**src/rtl/pcie_rx_gpio_wr.sv**
```systemverilog
// pcie_rx_gpio_wr: watches the 16-bit PCIe receive stream, decodes single-DW
// 3DW memory writes to two 32-bit GPIO registers, returns flow-control
// credits for every TLP that ends and counts TLPs it had to discard.
// The payload arrives in wire byte order (byte lane 0 in bits [31:24]);
// byte lane i, enabled by first-DW BE bit i, lands in register bits [8i+7:8i].
module pcie_rx_gpio_wr #(
  parameter int         BAR_IDX = 0,
  parameter logic [5:0] OFS_A   = 6'h00,
  parameter logic [5:0] OFS_B   = 6'h01
) (
  input  logic        clk,
  input  logic        perstn,
  input  logic [15:0] rx_data,
  input  logic        rx_st,
  input  logic        rx_end,
  input  logic [6:0]  rx_bar_hit,
  output logic [31:0] gpio_a,
  output logic [31:0] gpio_b,
  output logic        wr_pulse,
  output logic        ph_processed,
  output logic        nph_processed,
  output logic        pd_processed,
  output logic [7:0]  pd_num,
  output logic [7:0]  drop_cnt
);

  typedef enum logic [1:0] {IDLE, HDR, DATA, DROP} state_t;

  state_t      state;
  logic [2:0]  cnt;       // index of the word arriving this cycle (w1..w7)

  // Header and payload fields captured from the current TLP
  logic [7:0]  fmt_type;
  logic [9:0]  len;       // 0 until w1 arrives
  logic [3:0]  be;
  logic [5:0]  ofs;
  logic        bar_ok;
  logic [15:0] data_hi;

  logic        busy, abandon, finish, accept, one_word, credit;
  logic        hdr_ok, posted, with_data, ofs_hit;
  logic [9:0]  credit_len;
  logic [10:0] len_dw, len_rnd;
  logic [7:0]  pd_sat;
  logic [1:0]  drop_inc;
  logic [8:0]  drop_sum;
  logic [31:0] payload, merged_a, merged_b;

  assign busy      = (state != IDLE);
  assign abandon   = busy & rx_st;             // new rx_st cuts the current TLP short
  assign finish    = busy & ~rx_st & rx_end;   // current TLP ends on this word
  assign accept    = finish & (state == DATA) & (cnt == 3'd7);
  assign one_word  = rx_st & rx_end;
  assign credit    = abandon | finish;
  assign hdr_ok    = (fmt_type == 8'h40) && (len == 10'd1) && bar_ok;
  assign with_data = fmt_type[6];
  assign posted    = fmt_type[6] | (fmt_type[4:3] == 2'b10);
  assign ofs_hit   = (ofs == OFS_A) || (ofs == OFS_B);

  // Length seen by the credit logic: w1 is still on the bus if the TLP ends there
  assign credit_len = (finish && state == HDR && cnt == 3'd1) ? rx_data[9:0] : len;
  assign len_dw     = (credit_len == 10'd0) ? 11'd1024 : {1'b0, credit_len};
  assign len_rnd    = len_dw + 11'd3;
  assign pd_sat     = len_rnd[10] ? 8'hFF : len_rnd[9:2];

  assign drop_inc = {1'b0, abandon} + {1'b0, finish & ~accept} + {1'b0, one_word};
  assign drop_sum = {1'b0, drop_cnt} + {7'd0, drop_inc};

  assign payload = {data_hi, rx_data};

  // Byte-enable merge of the incoming payload into both registers
  always_comb begin
    // NOTE: both outputs get a full default first so no latch can be inferred.
    merged_a = gpio_a;
    merged_b = gpio_b;
    for (int i = 0; i < 4; i++) begin
      if (be[i]) begin
        merged_a[8*i +: 8] = payload[31-8*i -: 8];
        merged_b[8*i +: 8] = payload[31-8*i -: 8];
      end
    end
  end

  // Receive FSM, register writes, credit pulses and drop counter
  always_ff @(posedge clk) begin
    // NOTE: non-blocking assignments throughout so every register sees pre-edge values.
    if (!perstn) begin
      state         <= IDLE;
      cnt           <= 3'd0;
      gpio_a        <= 32'h0000_0000;
      gpio_b        <= 32'h0000_0000;
      wr_pulse      <= 1'b0;
      ph_processed  <= 1'b0;
      nph_processed <= 1'b0;
      pd_processed  <= 1'b0;
      pd_num        <= 8'h00;
      drop_cnt      <= 8'h00;
    end else begin
      wr_pulse      <= accept & ofs_hit;
      ph_processed  <= credit & posted;
      nph_processed <= credit & ~posted;
      pd_processed  <= credit & with_data;
      pd_num        <= (credit & with_data) ? pd_sat : 8'h00;
      drop_cnt      <= drop_sum[8] ? 8'hFF : drop_sum[7:0];
      if (accept && ofs == OFS_A) gpio_a <= merged_a;
      if (accept && ofs == OFS_B) gpio_b <= merged_b;

      if (rx_st) begin
        state <= rx_end ? IDLE : HDR;
        cnt   <= 3'd1;
      end else begin
        case (state)
          HDR: begin
            cnt <= cnt + 3'd1;
            if (rx_end)            state <= IDLE;
            else if (cnt == 3'd5)  state <= hdr_ok ? DATA : DROP;
          end
          DATA: begin
            cnt <= cnt + 3'd1;
            if (rx_end)            state <= IDLE;
            else if (cnt == 3'd7)  state <= DROP;
          end
          default: begin
            if (rx_end) state <= IDLE;
          end
        endcase
      end
    end
  end

  // Field capture from the word stream
  always_ff @(posedge clk) begin
    // NOTE: no reset here; every field is loaded by the current TLP before it is read.
    if (rx_st) begin
      fmt_type <= rx_data[15:8];
      bar_ok   <= |(rx_bar_hit & (7'd1 << BAR_IDX));
      len      <= 10'd0;
    end else if (state == HDR) begin
      if (cnt == 3'd1) len <= rx_data[9:0];
      if (cnt == 3'd3) be  <= rx_data[3:0];
      if (cnt == 3'd5) ofs <= rx_data[7:2];
    end else if (state == DATA && cnt == 3'd6) begin
      data_hi <= rx_data;
    end
  end

endmodule

```
**config.mk**
```make
export PLATFORM = ihp-sg13g2
export DESIGN_NAME = pcie_rx_gpio_wr
export DESIGN_NICKNAME = d
export VERILOG_FILES = /design/src/rtl/pcie_rx_gpio_wr.sv
export SDC_FILE = /design/constraint.sdc
export NUM_CORES = 1
export LEC_CHECK = 0
export ABC_AREA = 1
export ABC_CLOCK_PERIOD_IN_PS = 2900
export BUFFER_PORTS_ARGS = -buffer_cell sg13g2_buf_1
export CAP_MARGIN = 5
export CORE_MARGIN = 20
export CORE_UTILIZATION = 25
export CTS_BUF_LIST = sg13g2_buf_16
export DETAILED_ROUTE_END_ITERATION = 8
export PLACE_DENSITY_LB_ADDON = 0.2
export RECOVER_POWER = 25
export SLEW_MARGIN = 0
export SYNTH_ARGS = -nofsm -noshare
export SYNTH_HDL_FRONTEND = slang
export SYNTH_SLANG_ARGS = --single-unit
```
**constraint.sdc**
```tcl
create_clock -name clk -period 2.9 [get_ports clk]
set_clock_uncertainty 0.05 [all_clocks]
set_input_delay 0.145 -clock clk [delete_from_list [all_inputs] [get_ports clk]]
set_output_delay 0.145 -clock clk [all_outputs]
set_load 0.05 [all_outputs]
```
Word level (Yosys, flattened, before mapping)
Cells that the tools add are included.
Widths: inputs -> output; s select.
- input bits: 27
- flip-flop bits (word level): 134
- output and inout port bits: 84
- logic and storage cells: 103
- multiplexer cells: 15
- bitwise gates (word level): 18
- reductions and logical operators: 29
- equal/unequal tests: 13
- $add $sub $neg: 5
- operators by type and width (operator ; count):
    $reduce_and 2->1 ; 10
    $mux 8 ; 2
    $mux 2 ; 6
    $reduce_and 3->1 ; 4
    $add 11x2->11 const B ; 1
    $and 1x1->1 ; 11
    $mux 11 ; 1
    $eq 10x1->1 const B ; 1
    $logic_not 10->1 ; 1
    $mux 10 ; 1
    $add 8x2->9 ; 1
    $eq 3x3->1 const B ; 3
    $eq 8x7->1 const B ; 1
    $logic_and 1x1->1 ; 7
    $eq 6x1->1 const B ; 1
    $logic_not 6->1 ; 1
    $not 1->1 ; 5
    $eq 2x2->1 const B ; 2
    $mux 1 ; 4
    $ne 4x3->1 const B ; 1
    $ne 4x4->1 const B ; 1
    $pmux 2 s2 ; 1
    $reduce_bool 2->1 ; 2
    $reduce_bool 4->1 ; 1
    other kinds (9) ; 11

Longest topological paths before layout
Gate-level depths: netlist (run 1).
- depth in word-level cells: 11
- mapped depth: 15
- gate-level depth less buffers: 15

Worst setup path before layout (run 1)
No wires, ideal clock.
- path kind: reg-to-reg
- from: register drop_cnt[0]
- to: register drop_cnt[6]
- setup time: 120 ps
- data required time: 2730 ps
- stages on the path, launching flop included: 14
- arrival time: 1473 ps
- period minus slack after synthesis: 1642 ps
- path buffers: 0
- path slack: 1258 ps
- cell sequence: dfrbpq_1 -> inv_1 -> nor3_1 -> nor2_1 -> nand2_1 -> nand2_2 -> nor2b_1 -> a21oi_2 -> nor2_1 -> nand3_1 -> nor2_1 -> nand2_1 -> nor2_1 -> nor2_1
- longest elaborated chain between the ends: 2
- RTL lines (item ; RTL line ; RTL):
    start, declared ; 24 ; output logic [7:0] drop_cnt
    start signal, assigned ; 104 ; drop_cnt <= drop_sum[8] ? 8'hFF : drop_sum[7:0];
    $add 8x2->9 ; 67 ; assign drop_sum = {1'b0, drop_cnt} + {7'd0, drop_inc};
    $mux 8 ; 104 ;
Every way passes these cells.
A chain may end at the register's enable or synchronous reset.

Worst setup path after layout (run 1)
- from: register state[1]
- to: register pd_num[6]
- longest elaborated chain between the ends: 10
- elaborated cells between the ends (all ways): 15
- classes of those cells: 1 x add/sub; 1 x eq/ne; 3 x mux; 5 x bitwise; 5 x reduce/logical
- RTL lines (item ; RTL line ; RTL):
    start, declared ; 29 ; state_t state;
    start signal, assigned ; 109 ; state <= rx_end ? IDLE : HDR;
    start signal, assigned ; 116 ; else if (cnt == 3'd5) state <= hdr_ok ? DATA : DROP;
    $reduce_bool 2->1 ; 49 ; assign busy = (state != IDLE);
    $and 1x1->1 (2 in series) ; 51 ; assign finish = busy & ~rx_st & rx_end;
    $logic_and 1x1->1 (2 in series) ; 61 ; assign credit_len = (finish && state == HDR && cnt == 3'd1) ? rx_data[9:0] : len;
    $mux 10 ; 61 ;
    $logic_not 10->1 ; 62 ; assign len_dw = (credit_len == 10'd0) ? 11'd1024 : {1'b0, credit_len};
    $mux 11 ; 62 ;
    $add 11x2->11 ; 63 ; assign len_rnd = len_dw + 11'd3;
    $mux 8 ; 64 ; assign pd_sat = len_rnd[10] ? 8'hFF : len_rnd[9:2];
    end signal, assigned ; 103 ; pd_num <= (credit & with_data) ? pd_sat : 8'h00;
    end, declared ; 23 ; output logic [7:0] pd_num,
Several ways; a longest one is shown, not always the timed one.

==> impl_metrics.py, run 1 <==
metrics = {
    "run_status": {
        "status": "finished, violations left",
        "violations": "max-fanout violations",
    },
    "final_layout": {
        "final_cells": 946,
        "utilization": 0.351,
        "syn_to_final_growth_pct": 36.8,
        "antennaDiodeCount": 0,
        "fill_cells": 2799,
        "nets": 969,
        "drive_above_1_share": 0.0645,
        "fin_area_um2": 14900,
    },
    "sta": {
        "whs_ns": 0.0409,
        "grt_setup_unrepaired": "no",
        "tns_ns": 0,
        "min_period_ns": 2.05,
        "finalHoldViolations": 0,
        "worst_pin_slew_ns": 0.486,
        "fin_crit_sh": 0.708,
        "final_max_slew_viol_count": 0,
        "setup_viol": 0,
        "drv_fanout": 1,
        "fmax_mhz": 487,
        "relSlewSlack": 0.806,
    },
    "clock_tree": {
        "cts_buffer_depth": 3,
        "numClockSinks": 134,
        "post_cts_resized": 0,
        "clkLatencyLatePin_ns": 0.28,
        "htree_levels": 5,
        "cts.clk_slew.worst_paths_ns": 0.02,
        "cts_tree": "done",
        "cts-root-buf": "buf_16",
        "numCtsBuffers": 49,
    },
    "logic_synthesis": {
        "synth_compound_area_frac": 0.173,
        "synthCells": 646,
        "synth-warning-count": 1,
        "ys_types": 30,
        "yosysSeqAreaShare": 0.602,
        "synth_comb_area_leader": "compound AO/OA/AOI/OAI gates",
        "synthFlopType": "dfrbpq_1",
        "avgSynthCellArea_um2": 16.9,
        "synth-simple-area-share": 0.135,
        "synthXorXnorAreaFrac": 0.0133,
        "ys_ff_latch": 134,
        "synthMuxAreaShare": 0.00166,
        "synth.cell_area_um2": 10900,
    },
    "die": {
        "n_tap_cell": 0,
        "die_y_um": 249,
        "fp-row-count": 54,
        "initial_utilization": 0.257,
        "io_pins": 111,
        "die_w_um": 249,
        "dieArea_um2": 61900,
        "coreArea_um2": 42500,
    },
    "routing": {
        "via_per_inst": 5.04,
        "wl_per_cell_um": 24.1,
        "firstDrtPassIters": 4,
        "drc_errors": 0,
        "routed_wl_um": 22800,
        "ant_nets": 0,
        "drt_iter0_markers": 150,
        "via_count": 4768,
    },
    "placed_design": {
        "hpwl_um": 17800,
        "place_congestion": 0.504,
        "port_buffers": 104,
        "place_area_um2": 12600,
        "dp.cells": 885,
    },
    "grt": {
        "grt_max_degree": 17,
        "overflow": 0,
        "grt_pass1_wl_um": 35000,
        "grt_usage": 0.0507,
        "first_global_vias": 5184,
        "antenna_found_initial": 0,
    },
    "worst_setup_path": {
        "crit_path_end_kind": "flip-flop",
        "crit_path_end": "pd_num[6]",
        "critPathArrivalTime_ns": 2.16,
        "startpoint_type": "flip-flop",
        "r2r_cells": 13,
        "reg2reg_to": "pd_num[6]",
        "regToRegStartpoint": "state[1]",
        "crit_required_ns": 3.01,
        "cp_max_fo": 8,
        "crit_start": "state[1]",
        "rrSetupSlack_ns": 0.85,
        "critical_path_class": "flip-flop to flip-flop",
    },
    "pwr": {
        "power.density_nw_per_um2": 402,
        "leakage_uw": 1.80,
        "ir_drop_mv": 5.17,
    },
    "hold_path": {
        "hold_class": "input pin to flip-flop",
    },
    "job": {
        "drv_cap": 0,
    },
}
## layer usage
metal | track usage | wire (um) | share of wire
Metal3 | 0.0905 | 11200 | 0.49
Metal2 | 0.114 | 11500 | 0.51
Metal4 | 0 | 17 | 0.00075
Metal5 | 0 | 0 | 0
## layout make-up
cell class	count	area, um^2	area share
repair buffers	153	1160	0.0781
tie cells	134	973	0.0652
flip-flops and latches	134	6560	0.440
inverters	76	445	0.0298
clock inverters	6	32.7	0.00219
multi-input cells	394	3520	0.236
clock buffers	49	2220	0.149
## report_power, final
group,total (uW),internal (uW),switching (uW)
registers,2560,2550,11.4
clock network,3270,2450,823
logic,174,51.9,122
## worst min-delay path by stage
stage | startpoint | slack (ns) | end | cells past startpoint
2_1_floorplan | rx_data[8] | 0.19 | fmt_type[0] | 2
3_3_place_gp | data_hi[14] | 0.23 | data_hi[14] | 2
3_5_place_dp | data_hi[2] | 0.23 | data_hi[2] | 2
4_1_cts | rx_data[5] | 0.02 | len[5] | 3
5_1_grt | rx_data[5] | 0.03 | len[5] | 3
6_report | rx_data[15] | 0.04 | fmt_type[7] | 3
## cell families after synthesis
kind of cell           Yosys count
multiplexers                     1
AO/OA/AOI/OAI                  207
XOR/XNOR                        10
AND/OR/NAND/NOR                176
flip-flops                     134
other                            1
buffers and inverters          117
## state kept, by name (all words and copies together) (netlist names), 2 cells and up
signal,count
pd_num,8
state,2
cnt,3
be,4
fmt_type,8
data_hi,16
len,10
gpio_b,32
drop_cnt,8
gpio_a,32
ofs,6
## through the flow
| step | setup slack, ns | total power [uW] |
|---|---|---|
| final | 0.847 | 6000 |
| after global routing | 0.594 | 6170 |
| after CTS | 0.909 | 6050 |
| after detailed placement | 0.843 | 2750 |
| after global placement | 0.863 | 2740 |
| after floorplan | 1.26 | 2700 |
## synth_stat cells, drive strengths merged, types with 2 or more instances
cell,instances,share of area
o21ai,109,0.091
a21oi,96,0.080
buf,41,0.034
nor2,41,0.028
nand2,69,0.048
a21o,2,0.0023
inv,76,0.041
nor4,3,0.0030
nor3,8,0.0080
nand2b,6,0.0050
dfrbpq,134,0.60
nor2b,21,0.018
and2,9,0.0075
nand4,10,0.010
nand3,8,0.0067
xnor2,9,0.012
## cells in the final DEF, fill, tap and decap left out, types with 20 or more instances in the layout
cell	instances
dfrbpq_1	134
o21ai_1	109
buf_16	49
nor2b_1	20
a21oi_1	95
tiehi	134
nand2_1	64
nor2_1	40
inv_1	80
buf_1	147
## worst max-delay path, cell delays in order, from the launching register on
cell and delay [ns]:
dfrbpq_1 0.22, nor2_1 0.17, nor2_2 0.13, nand2_2 0.08, buf_1 0.13, buf_1 0.18
nand2_1 0.08, o21ai_1 0.12, nand4_1 0.30, nor3_2 0.15, nand3_1 0.12, nand2_2 0.10
nor2b_1 0.05, nor2b_1 0.06
## timing repair
item,4_1_cts,5_1_grt
setup buffers,0,0
hold buffers,6,0
endpoints found under the hold margin,6,0
(Power assumes the default switching activity.)
==> run 2: changes to the inputs <==
--- a/config.mk
+++ b/config.mk
@@ -5,8 +5,8 @@
 export SDC_FILE = /design/constraint.sdc
 export NUM_CORES = 1
 export LEC_CHECK = 0
-export ABC_AREA = 1
-export ABC_CLOCK_PERIOD_IN_PS = 2900
+export ABC_AREA = 0
+export ABC_CLOCK_PERIOD_IN_PS = 2120
 export BUFFER_PORTS_ARGS = -buffer_cell sg13g2_buf_1
 export CAP_MARGIN = 5
 export CORE_MARGIN = 20
==> constraint.sdc (replaced) <==
create_clock -name clk -period 2.12 [get_ports clk]
set_clock_uncertainty 0.05 [all_clocks]
set_input_delay 0.106 -clock clk [delete_from_list [all_inputs] [get_ports clk]]
set_output_delay 0.106 -clock clk [all_outputs]
set_load 0.05 [all_outputs]
==> run 2 against run 1 <==
  * The run still ends with max-fanout violations unresolved
  * Total power up 35%
  * Combinational power rose by 9%
  * Non-clock buffer count shrank 7
  * First-iteration DRC count down 43%
  * Final cell count is 11% lower
  * Via count decreased by 11%
  * Wire length up 2.5%
  * Sequential power up 36%
  * Synthesized area rose by 5.6%
  * Design area up 2.6%
  * Die area rose by 4.7%
  * Hold slack worse by 0.014 ns
  * Highest routed layer unchanged
==> impl_metrics.py, run 2 <==
metrics = {
    "run_status": {
        "status": "finished, violations left",
        "violations": "max-fanout violations",
    },
    "die": {
        "die_w_um": 255,
        "die_y_um": 255,
        "initial_utilization": 0.254,
        "n_tap_cell": 0,
        "fp-row-count": 56,
        "dieArea_um2": 64900,
        "io_pins": 111,
        "coreArea_um2": 45300,
    },
    "clock_tree": {
        "cts-root-buf": "buf_16",
        "numCtsBuffers": 49,
        "postCtsHoldBufs": 1,
        "numClockSinks": 134,
        "cts_tree": "done",
        "htree_levels": 5,
        "postCtsSetupBuffers": 0,
        "post_cts_resized": 0,
        "clkLatencyLatePin_ns": 0.28,
        "cts_buffer_depth": 3,
        "cts.clk_slew.worst_paths_ns": 0.02,
    },
    "routing": {
        "drc_errors": 0,
        "via_per_inst": 5.03,
        "wl_per_cell_um": 27.7,
        "dr_wl_metal4_um": 41,
        "drt_iter0_markers": 86,
        "via_count": 4237,
        "ant_nets": 0,
        "wl_metal2_um": 11800,
        "routed_wl_um": 23300,
        "wl_metal3_um": 11500,
        "firstDrtPassIters": 4,
    },
    "pwr": {
        "pwr-share-seq": 0.428,
        "comb_power_share": 0.023,
        "clkPwrFrac": 0.549,
        "internal_power_uw": 6870,
        "ir_drop_mv": 3.21,
        "leakage_uw": 1.97,
        "sw_frac_of_total": 0.155,
        "power.density_nw_per_um2": 531,
        "p_sw_uw": 1260,
    },
    "worst_setup_path": {
        "cp_max_fo": 6,
        "startpoint_type": "flip-flop",
        "crit_required_ns": 2.21,
        "crit_path_end_kind": "flip-flop",
        "critical_path_class": "flip-flop to flip-flop",
        "critPathArrivalTime_ns": 1.74,
        "rrSetupSlack_ns": 0.47,
    },
    "final_layout": {
        "antennaDiodeCount": 0,
        "syn_to_final_growth_pct": 32.9,
        "final_common_cell": "buf_1",
        "final_cell_mix": "buf_1, dfrbpq_1, tiehi, mux2_1, and2_1",
        "reg_top3": "gpio_a x32, gpio_b x32, data_hi x16",
        "drive_above_1_share": 0.0760,
        "fill_cells": 2912,
        "nets": 865,
    },
    "sta": {
        "fmax_mhz": 608,
        "min_period_ns": 1.65,
        "whs_ns": 0.0265,
        "relSlewSlack": 0.839,
        "drv_fanout": 1,
        "grt_setup_unrepaired": "no",
        "finalHoldViolations": 0,
        "tns_ns": 0,
        "fin_crit_sh": 0.776,
        "final_max_slew_viol_count": 0,
        "setup_viol": 0,
        "worst_pin_slew_ns": 0.403,
    },
    "grt": {
        "first_global_vias": 4715,
        "grt_pass1_wl_um": 35400,
        "antenna_found_initial": 0,
        "grt_max_degree": 17,
        "grt_usage": 0.0494,
        "overflow": 0,
    },
    "job": {
        "drv_cap": 0,
    },
    "logic_synthesis": {
        "avgSynthCellArea_um2": 20.8,
        "synthCells": 553,
        "yosysSeqAreaShare": 0.570,
        "synthTopCellsByArea": "dfrbpq_1, mux2_1, and2_1",
        "synth-warning-count": 1,
        "synthFlopType": "dfrbpq_1",
        "yosysTopAreaCellShare": 0.570,
        "yosys.area.top_type": "dfrbpq_1",
        "synth_commonest_cells": "dfrbpq_1, mux2_1, and2_1",
        "ys_types": 36,
        "synth.most_common_cell": "dfrbpq_1",
        "synth.cell_area_um2": 11500,
        "ys_ff_latch": 134,
    },
    "hold_path": {
        "hold_class": "input pin to flip-flop",
    },
    "placed_design": {
        "place_congestion": 0.507,
        "hpwl_um": 17700,
        "port_buffers": 104,
    },
}
## run 2: cell count changes after synthesis, sizes merged, moves of 13 or more
cell,change
a21oi,-75
and2,+58
inv,-60
mux2,+104
nand2,-46
nand3,+13
nor2,-22
o21ai,-89
## run 2: kinds of logic (layout without fill, tap and decap cells)
family                    count (synthesis)  count (layout)  share of synthesized area
and+or+nand+nor                         189             189                      0.151
DFF                                     134             134                      0.570
muxes                                   105             105                      0.165
buffers and inverters                    61             217                     0.0518
AOI/OAI and AO/OA                        51              51                     0.0466
xor gates and xnor gates                 12              12                     0.0151
other                                     1             134                   0.000630
## run 2: final cells by class
| cell class | count | area, um^2 | area share |
|---|---|---|---|
| sequential | 134 | 6560 | 0.429 |
| multi-input combinational | 357 | 4350 | 0.284 |
| clock buffer | 49 | 2220 | 0.145 |
| timing repair buffer | 146 | 1080 | 0.0704 |
| tie | 134 | 973 | 0.0635 |
| inverter | 16 | 88.9 | 0.00581 |
| clock inverter | 6 | 32.7 | 0.00213 |
## run 2: stage by stage
step / total power (uW) / utilization / setup slack (ns) / instance area, um^2 / instances
after detailed placement: 3690 / 0.288 / 0.384 / 13000 / 786
after floorplan: 3640 / - / 0.813 / 12500 / 686
after CTS: 8200 / 0.338 / 0.444 / 15300 / 842
after global placement: 3700 / 0.288 / 0.384 / 13000 / 786
after global routing: 8360 / 0.338 / 0.293 / 15300 / 842
final: 8130 / 0.338 / 0.474 / 15300 / 842
## run 2: worst max-delay path, stage by stage, from the launching register on
cell      delay (ns)
dfrbpq_1        0.22
nor2b_2         0.15
nand4_1         0.32
buf_1           0.20
nand3_1         0.07
o21ai_1         0.06
a22oi_1         0.33
a21oi_2         0.12
## run 2: per-layer routing
metal,up-vias,GRT usage,part of all wire
Metal4,0,0,0.0018
Metal5,-,0,0
Metal2,1787,0.111,0.50
Metal3,11,0.0886,0.49
Metal1,2439,-,-
## run 2: power groups by stage
stage	clock network [uW]	registers (uW)	logic (uW)
2_1_floorplan	0	3510	135
3_3_place_gp	0	3500	193
3_5_place_dp	0	3500	192
4_1_cts	4530	3480	194
5_1_grt	4660	3480	221
6_report	4460	3480	189
## run 2: path summary, 6_finish.rpt
| kind | from | endpoint | cells past startpoint |
|---|---|---|---|
| worst max-delay path | state[0] | pd_num[3] | 7 |
| worst min register to register | ofs[1] | ofs[1] | 2 |
| worst min-delay path | rx_data[12] | data_hi[12] | 2 |
| worst max register to register | state[0] | pd_num[3] | 7 |
